## src/rtl/sram_arbiter.sv

```systemverilog
// Two-port arbiter and cycle sequencer for an external asynchronous 16-bit SRAM.
// Each access runs IDLE -> SETUP -> STROBE (WAIT_CYCLES+1) -> DONE; simultaneous requests alternate.
module sram_arbiter #(
  parameter int unsigned ADDR_W      = 18,
  parameter int unsigned WAIT_CYCLES = 1
) (
  input  logic              clk,
  input  logic              reset,
  input  logic              a_req,
  input  logic              a_we,
  input  logic [1:0]        a_be,
  input  logic [ADDR_W-1:0] a_addr,
  input  logic [15:0]       a_wdata,
  output logic [15:0]       a_rdata,
  output logic              a_ack,
  input  logic              b_req,
  input  logic              b_we,
  input  logic [1:0]        b_be,
  input  logic [ADDR_W-1:0] b_addr,
  input  logic [15:0]       b_wdata,
  output logic [15:0]       b_rdata,
  output logic              b_ack,
  output logic [ADDR_W-1:0] SRAMaddr,
  output logic [15:0]       SRAMdout,
  input  logic [15:0]       SRAMdin,
  output logic              SRAMoe,
  output logic              SRAMce_n,
  output logic              SRAMwe_n,
  output logic              SRAMlb_n,
  output logic              SRAMub_n,
  output logic              busy
);

  typedef enum logic [1:0] {S_IDLE, S_SETUP, S_STROBE, S_DONE} state_t;

  state_t            state_q, state_d;
  logic              gnt_b_q, gnt_b_d;
  logic              last_b_q, last_b_d;
  logic              we_q, we_d;
  logic [1:0]        be_q, be_d;
  logic [ADDR_W-1:0] addr_q, addr_d;
  logic [15:0]       wdata_q, wdata_d;
  logic [3:0]        cnt_q, cnt_d;
  logic [15:0]       a_rdata_q, a_rdata_d;
  logic [15:0]       b_rdata_q, b_rdata_d;
  logic              pick_b;

  // B wins only when A is idle or A was served last.
  assign pick_b = b_req && (!a_req || !last_b_q);

  always_comb begin
    state_d   = state_q;
    gnt_b_d   = gnt_b_q;
    last_b_d  = last_b_q;
    we_d      = we_q;
    be_d      = be_q;
    addr_d    = addr_q;
    wdata_d   = wdata_q;
    cnt_d     = cnt_q;
    a_rdata_d = a_rdata_q;
    b_rdata_d = b_rdata_q;
    case (state_q)
      S_IDLE: begin
        if (a_req || b_req) begin
          gnt_b_d  = pick_b;
          last_b_d = pick_b;
          we_d     = pick_b ? b_we    : a_we;
          be_d     = pick_b ? b_be    : a_be;
          addr_d   = pick_b ? b_addr  : a_addr;
          wdata_d  = pick_b ? b_wdata : a_wdata;
          state_d  = S_SETUP;
        end
      end
      S_SETUP: begin
        cnt_d   = 4'(WAIT_CYCLES);
        state_d = S_STROBE;
      end
      S_STROBE: begin
        if (cnt_q == 4'd0) begin
          state_d = S_DONE;
          if (!we_q) begin
            if (gnt_b_q) b_rdata_d = SRAMdin;
            else         a_rdata_d = SRAMdin;
          end
        end else begin
          cnt_d = cnt_q - 4'd1;
        end
      end
      S_DONE: state_d = S_IDLE;
      default: state_d = S_IDLE;
    endcase
  end

  always_ff @(posedge clk or posedge reset) begin
    if (reset) begin
      state_q   <= S_IDLE;
      gnt_b_q   <= 1'b0;
      last_b_q  <= 1'b1;
      we_q      <= 1'b0;
      be_q      <= '0;
      addr_q    <= '0;
      wdata_q   <= '0;
      cnt_q     <= '0;
      a_rdata_q <= '0;
      b_rdata_q <= '0;
    end else begin
      state_q   <= state_d;
      gnt_b_q   <= gnt_b_d;
      last_b_q  <= last_b_d;
      we_q      <= we_d;
      be_q      <= be_d;
      addr_q    <= addr_d;
      wdata_q   <= wdata_d;
      cnt_q     <= cnt_d;
      a_rdata_q <= a_rdata_d;
      b_rdata_q <= b_rdata_d;
    end
  end

  // Pin controls decode straight from the async-reset state so reset releases them immediately.
  always_comb begin
    busy     = (state_q != S_IDLE);
    SRAMce_n = !busy;
    SRAMwe_n = !((state_q == S_STROBE) && we_q);
    SRAMoe   = busy && we_q;
    SRAMlb_n = busy ? !be_q[0] : 1'b1;
    SRAMub_n = busy ? !be_q[1] : 1'b1;
    a_ack    = (state_q == S_DONE) && !gnt_b_q;
    b_ack    = (state_q == S_DONE) && gnt_b_q;
    SRAMaddr = addr_q;
    SRAMdout = wdata_q;
    a_rdata  = a_rdata_q;
    b_rdata  = b_rdata_q;
  end

endmodule

```

## config.mk

```make
export PLATFORM = ihp-sg13g2
export DESIGN_NAME = sram_arbiter
export DESIGN_NICKNAME = d
export VERILOG_FILES = /design/src/rtl/sram_arbiter.sv
export SDC_FILE = /design/constraint.sdc
export NUM_CORES = 1
export LEC_CHECK = 0
export BUFFER_PORTS_ARGS = -buffer_cell sg13g2_buf_2
export CAP_MARGIN = 10
export CORE_MARGIN = 18
export CORE_UTILIZATION = 40
export DETAILED_ROUTE_END_ITERATION = 16
export PLACE_DENSITY = 0.68
export SYNTH_ARGS = -nofsm -noshare
export SYNTH_HDL_FRONTEND = slang
export SYNTH_SLANG_ARGS = --single-unit
```

## constraint.sdc

```tcl
create_clock -name clk -period 2.1 [get_ports clk]
set_input_delay 0.105 -clock clk [delete_from_list [all_inputs] [get_ports clk]]
set_output_delay 0.105 -clock clk [all_outputs]
set_load 0.02 [all_outputs]
```

**After elaboration in Yosys (flattened, before gate mapping)**

Cells that the tools add are included.

- Word-level logic and storage cells: 53
- Bits in registers: 77
- Bits of input ports: 94
- Output and inout port bits: 74

- Bitwise logic cells: 2
- Eq/ne operators: 6
- Mux-type cells: 11
- $add $sub $neg: 1
- Reduce and logical (&&, ||, !) cells: 23

Operators by type and width:

| kind | number |
|---|---|
| 2-to-1 mux 18 bit | 1 |
| 2-to-1 mux 16 bit | 1 |
| case mux 2 bit (4 select lines) | 1 |
| case mux 4 bit (2 select lines) | 1 |
| AND reduction 4 bit | 2 |
| zero test 1 bit | 7 |
| 2-to-1 mux 2 bit | 3 |
| inequality test 2 bit, second input constant | 3 |
| AND reduction 2 bit | 3 |
| logical AND 1 bit | 5 |
| == test 2 bit, second input constant | 2 |
| zero test 4 bit | 1 |
| 2-to-1 mux 4 bit | 1 |
| nonzero test 2 bit | 2 |
| subtractor 4 x 1 -> 4 bit, second input constant | 1 |
| 2-to-1 mux 1 bit | 3 |
| == test 2 x 1 -> 1 bit, second input constant | 1 |
| zero test 2 bit | 1 |
| logical OR 1 bit | 2 |
| inverter 1 bit | 2 |

**Depth between registers and ports, before layout**

- Word-level depth: 4
- Mapped depth: 7

**Least setup slack after synthesis**

Ideal clock, no wire load.

- Path kind: register to register
- Start point: register cnt_q[0]
- End point: register b_rdata_q[0], in the netlist b_rdata[0]
- Arrival: 828 ps
- Cell stages (with the launch flop): 6
- Buffers on the path: 2
- Data required time: 1981 ps
- Setup slack: 1153 ps
- Period minus slack after synthesis: 947 ps
- Setup time: 119 ps
- Cells stage by stage: dfrbpq_1 > nor4_2 > nand4_1 > buf_4 > buf_16 > mux2_1

- Longest elaborated chain between the ends: 2

RTL lines:

| item | RTL line | text |
|---|---|---|
| start, declared | 43 | `logic [3:0] cnt_q, cnt_d;` |
| start signal, assigned | 114 | `cnt_q <= cnt_d;` |
| zero test 4 bit | 79 | `if (cnt_q == 4'd0) begin` |
| AND reduction 4 bit (no source line) | -- |  |
| end signal, assigned | 116 | `b_rdata_q <= b_rdata_d;` |
| end, declared | 45 | `logic [15:0] b_rdata_q, b_rdata_d;` |

Every way passes these cells.
A chain may end at the register's enable or synchronous reset.

**Final worst setup path**

- Start point: register state_q[0]
- End point: register be_q[0]

- Longest elaborated chain between the ends: 2

RTL lines:

| item | RTL line | text |
|---|---|---|
| start, declared | 36 | `state_t state_q, state_d;` |
| start signal, assigned | 107 | `state_q <= state_d;` |
| zero test 2 bit | 62 | `case (state_q)` |
| AND reduction 2 bit (no source line) | -- |  |
| end signal, assigned | 100 | `be_q <= '0;` |
| end signal, assigned | 111 | `be_q <= be_d;` |
| end, declared | 40 | `logic [1:0] be_q, be_d;` |

Every way passes these cells.

==> key figures <==
Run status
  – Status: complete, but fails checks
  – Failing checks: fanout limit

Clocking
  – Num CTS Buffers: 17
  – Clock-pin transition on the worst setup and hold timing paths: 0.03 ns
  – Buffer depth of the longest clock path: 2
  – TritonCTS clock tree: built
  – CTS root buf: buf_4
  – Worst-Skew Late Latency: between 0.3 and 0.4 ns
  – # clock sinks: between 70 and 80
  – PostCTS Resize Cnt: 0
  – H-tree levels: 4

Logic synthesis
  – Synthesized area per cell: approximately 19 um2
  – Cell taking the most area after synthesis: dfrbpq_1
  – Yosys reg bits: a little under 80
  – Register area share after synthesis: 0.563
  – Share of the synthesized area in the top cell type: 0.563
  – Post-synth top cells: 77 x dfrbpq_1, 75 x nand4_1, 47 x nand3_1
  – Post-synthesis instance total: between 300 and 400
  – Library cells used by synthesis: 24
  – Net count after synthesis: 441
  – Yosys warning count: 1
  – Ranking of synthesized cells by area: dfrbpq_1 56%, nand4_1 12%, mux2_1 7.0%, nand3_1 6.4%, o21ai_1 5.8%
  – Ys flop type: dfrbpq_1
  – Mapped Area: about 6700 um2
  – Count leader, synth: dfrbpq_1

Routing
  – Avg WL per Cell: around 30 um
  – Vias: 3,983
  – Drt pass-1 iters: 5
  – Routed wire length: roughly 19,000 um
  – Post-route DRC: 0
  – Via-to-Cell Ratio: 6.16
  – Routed Antenna Nets: 0
  – DRT iter0 DRCs: 326

STA
  – Fmax: 535 MHz
  – Slew @ Worst Pin: slightly below 0.4 ns
  – Max-fanout violation count: 1
  – Final period util: 0.890
  – Min Hold Slack: 0.0223 ns
  – TNS Setup: 0 ns
  – Relative slew margins: 0.842
  – RSZ-0062 raised after global routing: no
  – Fin. max-slew vios: 0
  – Min Tclk post-route: 1.87 ns
  – Count of final setup violators: 0
  – Hold violation count in the final report: 0
  – Worst Skew: 0.00887 ns

Power
  – Pwr Total: about 6.9 mW
  – Peak supply drop: 5320 uV
  – Pwr per Cell Area: 687 nW/um2
  – Leak Pwr: 497 nW

GRT
  – Initial antenna violation count: 0
  – Vias in the first global route: 4,087
  – Largest net degree at the start of global routing: 17
  – Aggregate global routing overflow: 0
  – First-pass GRT wire length: 28,500 um
  – Total track usage: 0.0928

Floorplanning
  – Ports: around 170
  – Starting density of the core: 0.404
  – Die height: between 150 and 200 um
  – Die Wd: about 170 um
  – Full die area: about 27,000 um2
  – Core area: between 15,000 and 20,000 um2
  – Floorplan row count: 34
  – TAP cells: 0

Layout
  – NumNets Final: 740
  – Final instance area: 10,100 um2
  – Antenna diodes: 0
  – Share of cells above drive strength 1: 0.301
  – Final Util: 0.608
  – Area grow syn2layout: 50.6%

Worst setup path
  – CP Class: flip-flop to flip-flop
  – Most common cell on crit path: buf_1
  – CP max-delay cell: dlygate4sd3_1
  – Worst-path cell chain: nor2_1 > buf_1 > buf_1 > buf_1 > buf_1 > nand4_1 > nand3_1 > dlygate4sd3_1
  – R2R Path Start: state_q[0]$_DFFE_PP0P_
  – Reg2Reg Setup Slack: 0.23 ns
  – R2R depth: 8
  – Kind of cell adding the most delay to the critical path: buffers and inverters
  – CP required: roughly 2.3 ns
  – Crit end category: flip-flop
  – Worst R2R End: be_q[0]$_DFFE_PP0P_
  – Critical path arrival: approximately 2.1 ns
  – Worst Path Buf+Inv: 5
  – Worst-path fanout max: 8
  – Crit path largest cell delay: 0.37 ns
  – Type of element launching the critical path: flip-flop

Placed design
  – HPWL Detailed: approximately 14,000 um
  – Post-DP Area: 8280 um2
  – GP Congestion: 0.595
  – Count of input and output buffers: 167

Hold path
  – Min-delay src: b_addr[16]
  – WHS Endpoint: SRAMaddr[16]$_DFFE_PP0P_
  – Worst hold stages: 3
  – Hold WC Path Type: primary input to flip-flop

Flow run
  – Max-cap viol count: 0
kinds of logic (layout without fill, tap and decap cells):
group           count (synthesis)  in the layout  synth area share
compound gates                 45             45            0.0609
mux                            32             32            0.0882
xor+xnor                        1              1           0.00217
flops                          77             77             0.563
simple gates                  148            148             0.219
buf+inv                        44            344            0.0666
repair_timing:
item,in CTS,in global routing
setup buffers,0,0
hold endpoints to repair,67,2
hold buffers,84,2
registers in the layout, summed over array words and instances (netlist names):
register	cells
we_q	1
SRAMaddr	18
gnt_b_q	1
a_rdata	16
state_q	2
cnt_q	4
b_rdata	16
be_q	2
last_b_q	1
SRAMdout	16
metal layers:
metal / up-vias / track usage / routed length (um)
Metal3: 165 / 0.152 / 8890
Metal4: 3 / 0.00118 / 913
Metal5: - / 0 / 9
Metal2: 1848 / 0.227 / 9100
Metal1: 1967 / - / -
cell usage in the layout, fill, tap and decap left out:
master and n:
nand4_1 75, mux2_1 26, buf_4 1, inv_1 7
buf_2 169, mux2_2 6, nor3_1 2, nand2_1 8
or2_2 1, dfrbpq_1 77, nor2_1 6, nor2b_1 4
o21ai_1 43, nand2b_1 2, or2_1 1, buf_8 16
a21oi_1 2, inv_2 1, dlygate4sd3_1 86, nor4_2 1
nand3_1 47, xor2_1 1, and3_1 1, buf_1 64
report_power, final:
part           total, mW  switching (mW)  internal [mW]
Sequential          3.21           0.268           2.95
Combinational       2.76            1.36           1.39
Clock              0.964           0.386          0.578
cell type report:
type | instances | area, um2
clock inverters | 3 | 16.3
repair buffers | 319 | 3400
multi-input cells | 226 | 2490
inverters | 5 | 29.0
fillers | 824 | 6500
clock buffers | 17 | 392
flip-flops and latches | 77 | 3770
worst max path at each step:
stage / from / to / slack, ns / cells past startpoint
3_3_place_gp: cnt_q[0]$_DFFE_PP0P_ / b_rdata[3]$_DFFE_PP0P_ / 0.71 / 4
4_1_cts: state_q[0]$_DFFE_PP0P_ / SRAMaddr[13]$_DFFE_PP0P_ / 0.34 / 8
5_1_grt: state_q[0]$_DFFE_PP0P_ / SRAMaddr[13]$_DFFE_PP0P_ / 0.15 / 8
3_5_place_dp: cnt_q[0]$_DFFE_PP0P_ / b_rdata[5]$_DFFE_PP0P_ / 0.69 / 4
6_report: state_q[0]$_DFFE_PP0P_ / be_q[0]$_DFFE_PP0P_ / 0.23 / 8
2_1_floorplan: reset / SRAMaddr[0]$_DFFE_PP0P_ / 0.45 / 1
worst min-delay path, stage by stage:
cell and delay, ns:
buf_2 0.06, nand4_1 0.05, nand3_1 0.08
stage by stage:
step / worst slack (ns) / std cells
floorplan: 0.449 / 347
global placement: 0.710 / 541
detailed placement: 0.692 / 541
CTS: 0.337 / 645
global route: 0.147 / 647
finish: 0.230 / 647
Power figures use the tool's default switching activity.
